--- src/rtl/bus_xfer_ctrl.sv ---
// rtl/bus_xfer_ctrl.sv - round-robin sequencer driving one-hot oe/we for register-to-register bus moves
module bus_xfer_ctrl #(
  parameter int p_num_regs  = 4,
  parameter int p_sel_width = 2
) (
  input  logic                   i_w_clk,
  input  logic                   i_w_reset,
  input  logic                   i_w_req_a,
  input  logic [p_sel_width-1:0] i_w_src_a,
  input  logic [p_sel_width-1:0] i_w_dst_a,
  output logic                   o_w_gnt_a,
  input  logic                   i_w_req_b,
  input  logic [p_sel_width-1:0] i_w_src_b,
  input  logic [p_sel_width-1:0] i_w_dst_b,
  output logic                   o_w_gnt_b,
  output logic [p_num_regs-1:0]  o_w_oe,
  output logic [p_num_regs-1:0]  o_w_we,
  output logic                   o_w_busy,
  output logic                   o_w_done,
  output logic                   o_w_err,
  output logic                   o_w_owner
);

  typedef enum logic [2:0] {S_IDLE, S_DRIVE, S_WRITE, S_DONE, S_ERR} state_t;

  state_t                 state_q, state_d;
  logic                   prio_b_q, prio_b_d;
  logic                   owner_q, owner_d;
  logic [p_sel_width-1:0] src_q, src_d, dst_q, dst_d;
  logic [p_num_regs-1:0]  oe_q, oe_d, we_q, we_d;
  logic                   done_q, done_d, err_q, err_d;
  logic                   gnt_a, gnt_b, legal;
  logic [p_sel_width-1:0] sel_src, sel_dst;

  always_comb begin
    state_d  = state_q;
    prio_b_d = prio_b_q;
    owner_d  = owner_q;
    src_d    = src_q;
    dst_d    = dst_q;
    oe_d     = '0;
    we_d     = '0;

    gnt_a   = (state_q == S_IDLE) && i_w_req_a && (!i_w_req_b || !prio_b_q);
    gnt_b   = (state_q == S_IDLE) && i_w_req_b && (!i_w_req_a || prio_b_q);
    sel_src = gnt_b ? i_w_src_b : i_w_src_a;
    sel_dst = gnt_b ? i_w_dst_b : i_w_dst_a;
    legal   = (sel_src != sel_dst) && (32'(sel_src) < p_num_regs) &&
              (32'(sel_dst) < p_num_regs);

    case (state_q)
      S_IDLE: begin
        if (gnt_a || gnt_b) begin
          src_d    = sel_src;
          dst_d    = sel_dst;
          owner_d  = gnt_b;
          // Winner loses priority so a held competitor goes next.
          prio_b_d = gnt_a;
          state_d  = legal ? S_DRIVE : S_ERR;
        end
      end
      S_DRIVE: state_d = S_WRITE;
      S_WRITE: state_d = S_DONE;
      S_DONE:  state_d = S_IDLE;
      S_ERR:   state_d = S_IDLE;
      default: state_d = S_IDLE;
    endcase

    // Outputs are decoded from the next state so they launch from flops.
    for (int i = 0; i < p_num_regs; i++) begin
      oe_d[i] = ((state_d == S_DRIVE) || (state_d == S_WRITE)) &&
                (src_d == p_sel_width'(i));
      we_d[i] = (state_d == S_WRITE) && (dst_d == p_sel_width'(i));
    end
    done_d = (state_d == S_DONE);
    err_d  = (state_d == S_ERR);
  end

  always_ff @(posedge i_w_clk or posedge i_w_reset) begin
    if (i_w_reset) begin
      state_q  <= S_IDLE;
      prio_b_q <= 1'b0;
      owner_q  <= 1'b0;
      src_q    <= '0;
      dst_q    <= '0;
      oe_q     <= '0;
      we_q     <= '0;
      done_q   <= 1'b0;
      err_q    <= 1'b0;
    end else begin
      state_q  <= state_d;
      prio_b_q <= prio_b_d;
      owner_q  <= owner_d;
      src_q    <= src_d;
      dst_q    <= dst_d;
      oe_q     <= oe_d;
      we_q     <= we_d;
      done_q   <= done_d;
      err_q    <= err_d;
    end
  end

  assign o_w_gnt_a = gnt_a;
  assign o_w_gnt_b = gnt_b;
  assign o_w_oe    = oe_q;
  assign o_w_we    = we_q;
  assign o_w_busy  = (state_q != S_IDLE);
  assign o_w_done  = done_q;
  assign o_w_err   = err_q;
  assign o_w_owner = owner_q;

endmodule

--- config.mk ---
export PLATFORM = ihp-sg13g2
export DESIGN_NAME = bus_xfer_ctrl
export DESIGN_NICKNAME = d
export VERILOG_FILES = /design/src/rtl/bus_xfer_ctrl.sv
export SDC_FILE = /design/constraint.sdc
export NUM_CORES = 1
export LEC_CHECK = 0
export BUFFER_PORTS_ARGS = -buffer_cell sg13g2_buf_2
export CAP_MARGIN = 20
export CORE_AREA = 20 20 83 86
export CTS_CLUSTER_SIZE = 5
export DETAILED_ROUTE_END_ITERATION = 12
export DIE_AREA = 0 0 103 106
export PLACE_DENSITY = 0.64
export SETUP_SLACK_MARGIN = 0.2
export SLEW_MARGIN = 20
export SYNTH_ARGS = -nofsm -noshare
export SYNTH_HDL_FRONTEND = slang
export SYNTH_SLANG_ARGS = --single-unit
--- constraint.sdc ---
create_clock -name i_w_clk -period 1.2 [get_ports i_w_clk]
set_input_delay 0.36 -clock i_w_clk [delete_from_list [all_inputs] [get_ports i_w_clk]]
set_output_delay 0.36 -clock i_w_clk [all_outputs]
set_load 0.02 [all_outputs]
==> run metrics, run 1 <==
status=finished, violations left; failing checks=setup timing; die height=roughly 110 µm; syn_area_per_cell=about 19 µm²; sequential standard cell area=a little under 900 µm²; Worst Path Max Fanout=3; Layout fillers=229; initial antenna violation count=0; die area=around 0.011 mm²; Arr. time, crit path=0.91 ns; dpl cells=between 100 and 150; Die X=around 100 µm; clock skew=roughly 0.009 ns; via count=approximately 680; antenna viol nets, final=0; Max-slew headroom=0.9148; worst-skew pair later-pin latency=around 0.19 ns; Metal4 global-route usage=0; Fin Hold WS=about 0.32 ns; Ys Warns=1; H-tree depth=2; residual DRC count=0; Max Cap Violations=0; vias in the first global route=between 700 and 800; synthesized flop and latch total=18; R2R Setup Slk=-0.06 ns; final worst-path cycle share=1.059; fraction of layout cells with a size suffix above 1=0.4214; ys flop type=dfrbpq_1; GP Congestion=0.5568; Mapped Cells=approximately 80; Setup WS post-layout=-0.07102 ns; I/O Pins=26; global-route wire length before repair=~4700 µm; dpl hpwl=2298 µm; dominant cell type by area after synthesis=dfrbpq_1; sequential share of the synthesized area=0.5827; Hold Crit Class=flip-flop to flip-flop; hold_buf cts=0; worst IR drop on VDD=around 8000 µV; post-DR wirelength/cell=between 20 and 25 µm; Final #Nets=around 150; Mapped Nets=91; FMAX=786.8 MHz; Well Taps=0; Final Non-Filler Cells=140; Critical R2R Launch=state_q[1]; dpl ws=-0.08906 ns; fin util=0.5697; FF-to-FF path depth=9; Core Region=0.003774 mm²; clock buffer depth=2; final slew viol count=0; worst min-delay path startpoint=o_w_owner; Synth cell types=20; total CTS buffers=5; total power=2.449 mW; area delta synth->final=42.09%; DR iter-0 viols=16; DRT Pass-1 Iters=4; Setup crit end kind=primary output; max-fanout violation count=0; total track usage=0.04065; largest net degree at the start of global routing=8; grt ovf=0; Multi-input gate area=roughly 550 µm²; GR Metal2 Demand/Resource=0.1034; synth top area cells=dfrbpq_1 (58%), inv_1 (4.3%), nand2b_1 (4.2%); Num Clock Sinks=18; number of stages on the worst hold path=1; LEAKAGE=112.6 nW; fin crit period=roughly 1.3 ns; final hold violation count=0; GRT busiest layer=Metal2; Setup crit start=state_q[1]; Required @ worst endpoint=approximately 0.84 ns; via-per-instance ratio=between 4 and 5; top cell type's share of synthesized area=0.5827; Mapped Area=0.001513 mm²; row count=16; PortBufs=25; final WL=roughly 3000 µm; critical path class=flip-flop to primary output; Root Buffer=buf_2; unrepaired setup endpoints after global routing=yes; Finish-stage setup viols=10; end of the worst register-to-register path=o_w_we[0]; starting density of the core=0.4010; ant diodes=0; P per Cell Area=approximately 1100 mW/mm²; CTS clk-pin slew, worst paths=~0.06 ns; Metal3 Track Usage GR=0.06485; Worst Tran Pin Value=approximately 0.21 ns; WHS Endpoint=o_w_owner; CTS tree=built; startpoint types=flip-flop
## where the power goes
| group | total [mW] | internal [mW] | switching (mW) |
|---|---|---|---|
| Combinational | 1.04 | 0.525 | 0.515 |
| Clock | 0.217 | 0.0877 | 0.129 |
| Sequential | 1.19 | 1.14 | 0.0492 |
## kinds of logic (layout without fill, tap and decap cells)
family	count (synthesis)	count (layout)	share of synthesized area
xor+xnor	4	4	0.03837
flops	18	18	0.5827
mux	4	4	0.04916
simple gates	28	28	0.1691
compound gates	11	11	0.08034
buf+inv	14	75	0.08034
## metal layers
metal / up-vias / routed length [µm] / share of wire
Metal1: 395 / - / -
Metal2: 285 / 1652 / 0.56
Metal3: 2 / 1298 / 0.44
Metal4: 0 / 7 / 0.0024
Metal5: - / 0 / 0
## how the worst max path moves through the flow
stage / end / cells past startpoint
2_1_floorplan: o_w_oe[1] / 6
4_1_cts: o_w_gnt_a / 5
3_5_place_dp: o_w_oe[1] / 7
3_3_place_gp: o_w_oe[1] / 7
6_report: o_w_gnt_b / 6
5_1_grt: o_w_gnt_b / 6
## Yosys cell counts (2+ instances only)
master     n
a221oi_1   2
and2_1     2
xnor2_1    4
nor2_1     2
nand3_1    2
mux2_1     3
nor3_1     6
a21o_1     3
o21ai_1    5
inv_1     12
nand2_1    6
nand2b_1   7
dfrbpq_1  18
## metrics by stage
step,area (µm²),TNS (ns)
2_1_floorplan,1513,-0.1531
3_3_place_gp,1862,-0.3834
3_5_place_dp,1862,-0.5372
4_1_cts,1999,-0.3258
5_1_grt,2150,-1.455
6_report,2150,-0.4104
## state kept, by name (all words and copies together) (netlist names)
| signal | flops |
|---|---|
| state_q | 2 |
| o_w_err | 1 |
| dst_q | 2 |
| o_w_we | 4 |
| src_q | 2 |
| prio_b_q | 1 |
| o_w_done | 1 |
| o_w_oe | 4 |
| o_w_owner | 1 |
## critical path: stages, from the launching register on
cell,delay [ns]
dfrbpq_2,0.20
nor3_2,0.14
nand3_1,0.12
buf_2,0.11
inv_4,0.03
buf_8,0.07
buf_16,0.06
## placed cells by master, fill, tap and decap left out
master / instances
xnor2_1: 4
inv_2: 5
nor2_1: 2
inv_4: 1
nand2_1: 4
buf_8: 5
mux2_2: 1
nor3_2: 5
nand2_2: 2
nand3_1: 2
dfrbpq_2: 2
buf_1: 17
nor3_1: 2
buf_2: 37
mux2_1: 3
a21o_1: 3
and4_1: 1
and3_1: 1
nand2b_1: 7
a221oi_1: 2
o21ai_1: 5
dfrbpq_1: 16
buf_16: 1
and2_1: 2
a21oi_1: 1
inv_1: 9
## cell type report
cell class,count,area share
clock buffers,5,0.02110
clock inverters,2,0.005063
inverters,13,0.03966
multi-input cells,47,0.2540
flip-flops and latches,18,0.4118
repair buffers,55,0.2684
## what timing repair did
item,in CTS,in global routing
pin swaps,9,6
gates resized for setup,9,19
setup buffers,5,3
endpoints found under the setup margin,16,18
Note: power is estimated with default switching activity, not from simulation.
==> inputs of run 2 (changes only) <==
--- a/config.mk
+++ b/config.mk
@@ -12,5 +12,5 @@
 export DETAILED_ROUTE_END_ITERATION = 12
 export DIE_AREA = 0 0 103 106
-export PLACE_DENSITY = 0.64
+export PLACE_DENSITY = 0.66
 export SETUP_SLACK_MARGIN = 0.2
 export SLEW_MARGIN = 20
==> constraint.sdc (replaced) <==
create_clock -name i_w_clk -period 1.2 [get_ports i_w_clk]
set_input_delay 0.18 -clock i_w_clk [delete_from_list [all_inputs] [get_ports i_w_clk]]
set_output_delay 0.18 -clock i_w_clk [all_outputs]
set_load 0.02 [all_outputs]
==> run 2 against run 1 <==
  * The run now ends clean
  * Final cell count shrank 1.4%
  * Fmax rose by 6.3%
  * Worst hold slack got worse by 0.057 ns
  * Clock skew down 0.00089 ns
  * First-iteration DRC count is 110% higher
  * Largest power group unchanged
==> run metrics, run 2 (same netlist as run 1, synthesis figures left out) <==
GR Metal2 Demand/Resource=0.1048; dpl ws=-0.002422 ns; total CTS buffers=5; WL Metal4=~84 µm; Net Sw Frac=0.2908; startpoint types=flip-flop; Max Cap Violations=0; status=completed; Reg power frac=0.497; CTS clk-pin slew, worst paths=0.06 ns; die area=0.01092 mm²; LEAKAGE=between 100 and 150 nW; Metal4 global-route usage=0; starting density of the core=0.4010; Die X=103 µm; DRT Pass-1 Iters=4; final hold violation count=0; I/O Pins=26; dpl cells=112; end of the worst register-to-register path=o_w_oe[0]; Root Buffer=buf_2; final worst-path cycle share=0.9963; share of power burned in combinational logic=0.410; global-route wire length before repair=~4500 µm; worst IR drop on VDD=around 6500 µV; via-per-instance ratio=about 5.2; commonest non-fill, non-tap cell in the layout=buf_2; Setup crit end kind=flip-flop; setup TNS=0 ns; Required @ worst endpoint=1.28 ns; initial antenna violation count=0; clock skew=0.007878 ns; final WL=around 3000 µm; largest net degree at the start of global routing=9; Critical R2R Launch=state_q[0]; clock buffer depth=2; Core Region=between 0.003 and 0.004 mm²; worst-skew pair later-pin latency=approximately 0.19 ns; final slew viol count=0; Metal3 Track Usage GR=0.06122; Metal3 routed WL=around 1300 µm; Multi-input gate area=557.0 µm²; post-DR wirelength/cell=~22 µm; most frequent cells in the layout=buf_2 (34), buf_1 (20), dfrbpq_1 (14); total track usage=0.03988; ant diodes=0; residual DRC count=0; Well Taps=0; fin crit period=1.196 ns; fraction of layout cells with a size suffix above 1=0.4058; row count=16; area delta synth->final=37.17%; unrepaired setup endpoints after global routing=yes; via count=approximately 720; Worst Tran Pin Value=roughly 0.24 ns; dpl hpwl=around 2200 µm; Final #Nets=149; Num Clock Sinks=18; Layout fillers=~220; Arr. time, crit path=roughly 1.3 ns; FF-to-FF path depth=8; Max-slew headroom=0.9023; FMAX=roughly 840 MHz; Worst Path Max Fanout=5; share of power burned in the clock network=0.092; Final Non-Filler Cells=~140; DR iter-0 viols=34; Finish-stage setup viols=0; sequential standard cell area=around 900 µm²; GP Congestion=0.5250; grt ovf=0; critical path class=flip-flop to flip-flop; antenna viol nets, final=0; Setup WS post-layout=~0.0044 ns; die height=106 µm; internal power=about 1.7 mW; H-tree depth=2; CTS tree=built; max-fanout violation count=0; switching pwr=around 710 µW; PortBufs=25; total power=about 2.4 mW; Hold Crit Class=input port to asynchronous set/reset pin; R2R Setup Slk=between 0.004 and 0.005 ns; P per Cell Area=around 1200 mW/mm²; hold_buf cts=0; WL Metal2=1671 µm; GRT busiest layer=Metal2; vias in the first global route=around 700
run 2: changes by cell type in the layout (fill, tap and decap cells not counted), sizes merged:
cell / before / now
buf: 60 / 58
run 2: what timing repair did:
action | CTS | global route
endpoints found under the setup margin | 14 | 17
setup buffers | 8 | 10
gates resized for setup | 6 | 17
pin swaps | 5 | 10
run 2: per-stage QoR:
| stage | util | area (µm²) | hold slack (ns) |
|---|---|---|---|
| floorplan | - | 1515 | 0.2873 |
| global placement | 0.4668 | 1762 | 0.2768 |
| detailed placement | 0.4668 | 1762 | 0.2859 |
| CTS | 0.5087 | 1920 | 0.2623 |
| global route | 0.5500 | 2076 | 0.2418 |
| finish | 0.5500 | 2076 | 0.2631 |
run 2: area by class of cell:
type                            count  area share
Multi-Input combinational cell     47      0.2684
Sequential cell                    18      0.4283
Clock buffer                        6     0.02535
Clock inverter                      2    0.005245
Timing Repair Buffer               52      0.2299
Inverter                           13     0.04283
run 2: power groups by stage:
stage	clock (mW)	sequential, mW	combinational (mW)
floorplan	0	1.27	0.447
global placement	0	1.21	0.711
detailed placement	0	1.21	0.732
CTS	0.233	1.20	0.815
global route	0.263	1.22	1.10
finish	0.224	1.21	0.994
run 2: worst max-delay path, cell delays in order, from the launching register on:
cell      delay [ns]
dfrbpq_2        0.20
nor3_2          0.11
nand3_1         0.09
buf_4           0.11
inv_8           0.03
mux2_1          0.16
o21ai_1         0.18
buf_1           0.11
and3_1          0.10
run 2: worst max path at each step:
| stage | startpoint | endpoint | cells after the start |
|---|---|---|---|
| 6_report | state_q[0] | o_w_oe[0] | 8 |
| 3_5_place_dp | i_w_req_a | o_w_oe[1] | 7 |
| 4_1_cts | o_w_err | o_w_oe[1] | 6 |
| 3_3_place_gp | i_w_req_a | o_w_oe[1] | 7 |
| 2_1_floorplan | o_w_err | o_w_oe[1] | 6 |
| 5_1_grt | state_q[0] | o_w_oe[2] | 8 |
run 2: metal layers:
layer / part of all wire / vias to the layer above
Metal5: 0 / -
Metal4: 0.028 / 0
Metal3: 0.42 / 16
Metal2: 0.55 / 317
Metal1: - / 390
==> inputs of run 3 (changes only) <==
Settings changed: CELL_PAD_IN_SITES_DETAIL_PLACEMENT set to 1, CELL_PAD_IN_SITES_GLOBAL_PLACEMENT set to 1, CORE_AREA 20 20 83 86 to unset, CORE_MARGIN set to 20, CORE_UTILIZATION set to 36, DIE_AREA 0 0 103 106 to unset, PLACE_DENSITY 0.66 to unset, PLACE_DENSITY_LB_ADDON set to 0.1.
==> run 3 against run 2 <==
  * The flow now finishes with violations (setup timing)
  * Largest power group unchanged
  * Sequential power is essentially flat
  * First-iteration DRC count down 24%
  * Clock skew down 0.0024 ns
  * Power fell by 0.35%
  * Worst setup slack got worse by 0.061 ns
  * Die area increased by 0.66%
  * Utilization decreased by 2.6 points
  * Register-to-register slack lost 0.06 ns
==> run metrics, run 3 (same netlist as run 1, synthesis figures left out) <==
status=finished, violations left; failing checks=setup timing; final hold violation count=0; hold_buf cts=0; Final #Nets=approximately 150; residual DRC count=0; GP Congestion=roughly 0.57; CP max-delay cell=dfrbpq_2; Max Cap Violations=0; Worst Path Max Fanout=4; antenna viol nets, final=0; Worst Tran Pin Value=0.2270 ns; clock buffer depth=2; initial antenna violation count=0; Setup crit end kind=flip-flop; Required @ worst endpoint=1.27 ns; Die X=~100 µm; LEAKAGE=roughly 110 nW; FMAX=roughly 800 MHz; max-fanout violation count=0; die area=0.01099 mm²; Num Clock Sinks=18; DP Area=0.001793 mm²; dpl cells=114; Buf/Inv on CP=2; ant diodes=0; total power=2.417 mW; Hold Crit Class=input port to flip-flop; dpl hpwl=around 2300 µm; row count=16; CP Cell Sequence=nor3_2 > nand3_1 > buf_1 > buf_2 > mux2_2 > a21o_1 > and4_1; Finish-stage setup viols=4; I/O Pins=26; commonest non-fill, non-tap cell in the layout=buf_2; critical path class=flip-flop to flip-flop; DR iter-0 viols=26; global-route wire length before repair=4831 µm; fin crit period=approximately 1.3 ns; PortBufs=25; family with the most delay on the worst path=simple AND/OR/NAND/NOR gates; final WL=3212 µm; unrepaired setup endpoints after global routing=yes; Layout fillers=278; via-per-instance ratio=approximately 5.3; CTS tree=built; startpoint types=flip-flop; starting density of the core=0.3890; Final Non-Filler Cells=134; Core Region=between 0.003 and 0.004 mm²; total track usage=0.04326; Setup WS post-layout=-0.05614 ns; largest net degree at the start of global routing=9; worst IR drop on VDD=~3400 µV; grt ovf=0; P per Cell Area=around 1200 mW/mm²; vias in the first global route=724; Root Buffer=buf_2; Well Taps=0; total CTS buffers=5; worst-skew pair later-pin latency=0.19 ns; die height=about 100 µm; H-tree depth=2; area delta synth->final=34.77%; Final Instance Area=0.002039 mm²; fin util=0.5243; R2R Setup Slk=-0.06 ns; clock skew=roughly 0.0054 ns; Max-slew headroom=0.9095; via count=between 700 and 800; CP max stage delay=0.20 ns; most frequent cells in the layout=buf_2 (34), buf_1 (17), dfrbpq_1 (15); final slew viol count=0; final worst-path cycle share=1.047; post-DR wirelength/cell=around 24 µm; setup TNS=-0.1218 ns; Arr. time, crit path=approximately 1.3 ns; fraction of layout cells with a size suffix above 1=0.3955; CTS clk-pin slew, worst paths=roughly 0.06 ns; DRT Pass-1 Iters=4
## run 3: stage by stage
stage          worst slack, ns  hold slack (ns)
2_1_floorplan         -0.05583           0.2873
3_3_place_gp           0.03989           0.3138
3_5_place_dp         -0.004398           0.3053
4_1_cts               -0.01481           0.2543
5_1_grt                -0.1422           0.2532
6_report              -0.05614           0.2574
## run 3: routing by layer
layer	GRT usage	wire length, µm	up-vias
Metal3	0.06969	1449	6
Metal5	0	0	-
Metal2	0.1085	1742	324
Metal4	0	20	0
Metal1	-	-	382
## run 3: tightest hold or removal path, cell delays in order
cell     delay [ns]
buf_2          0.07
nand3_1        0.05
inv_1          0.04
a21o_1         0.07
## run 3: cell type report
class / count / area (µm²) / share of cell area
clock buffers: 5 / 45.36 / 0.02224
clock inverters: 2 / 10.89 / 0.005338
flip-flops and latches: 18 / 887.2 / 0.4351
inverters: 13 / 85.28 / 0.04181
repair buffers: 49 / 457.2 / 0.2242
multi-input cells: 47 / 553.4 / 0.2714
## run 3: worst paths after layout
check / from / to / cells past startpoint
setup / recovery: state_q[1] / o_w_oe[1] / 7
hold / removal: i_w_req_a / prio_b_q / 4
setup reg to reg: state_q[1] / o_w_oe[1] / 7
hold reg to reg: o_w_owner / o_w_owner / 1
max in group asynchronous: i_w_reset / src_q[0] / 3
min in group asynchronous: i_w_reset / state_q[1] / 2
## run 3: report_power, final
part / switching [mW] / internal (mW)
Sequential: 0.0543 / 1.14
Combinational: 0.525 / 0.470
Clock: 0.136 / 0.0879
## run 3: what timing repair did
action / 4_1_cts / 5_1_grt
setup endpoints to repair: 14 / 17
resized for setup: 12 / 8
setup buffers: 6 / 7
pin swaps: 7 / 13
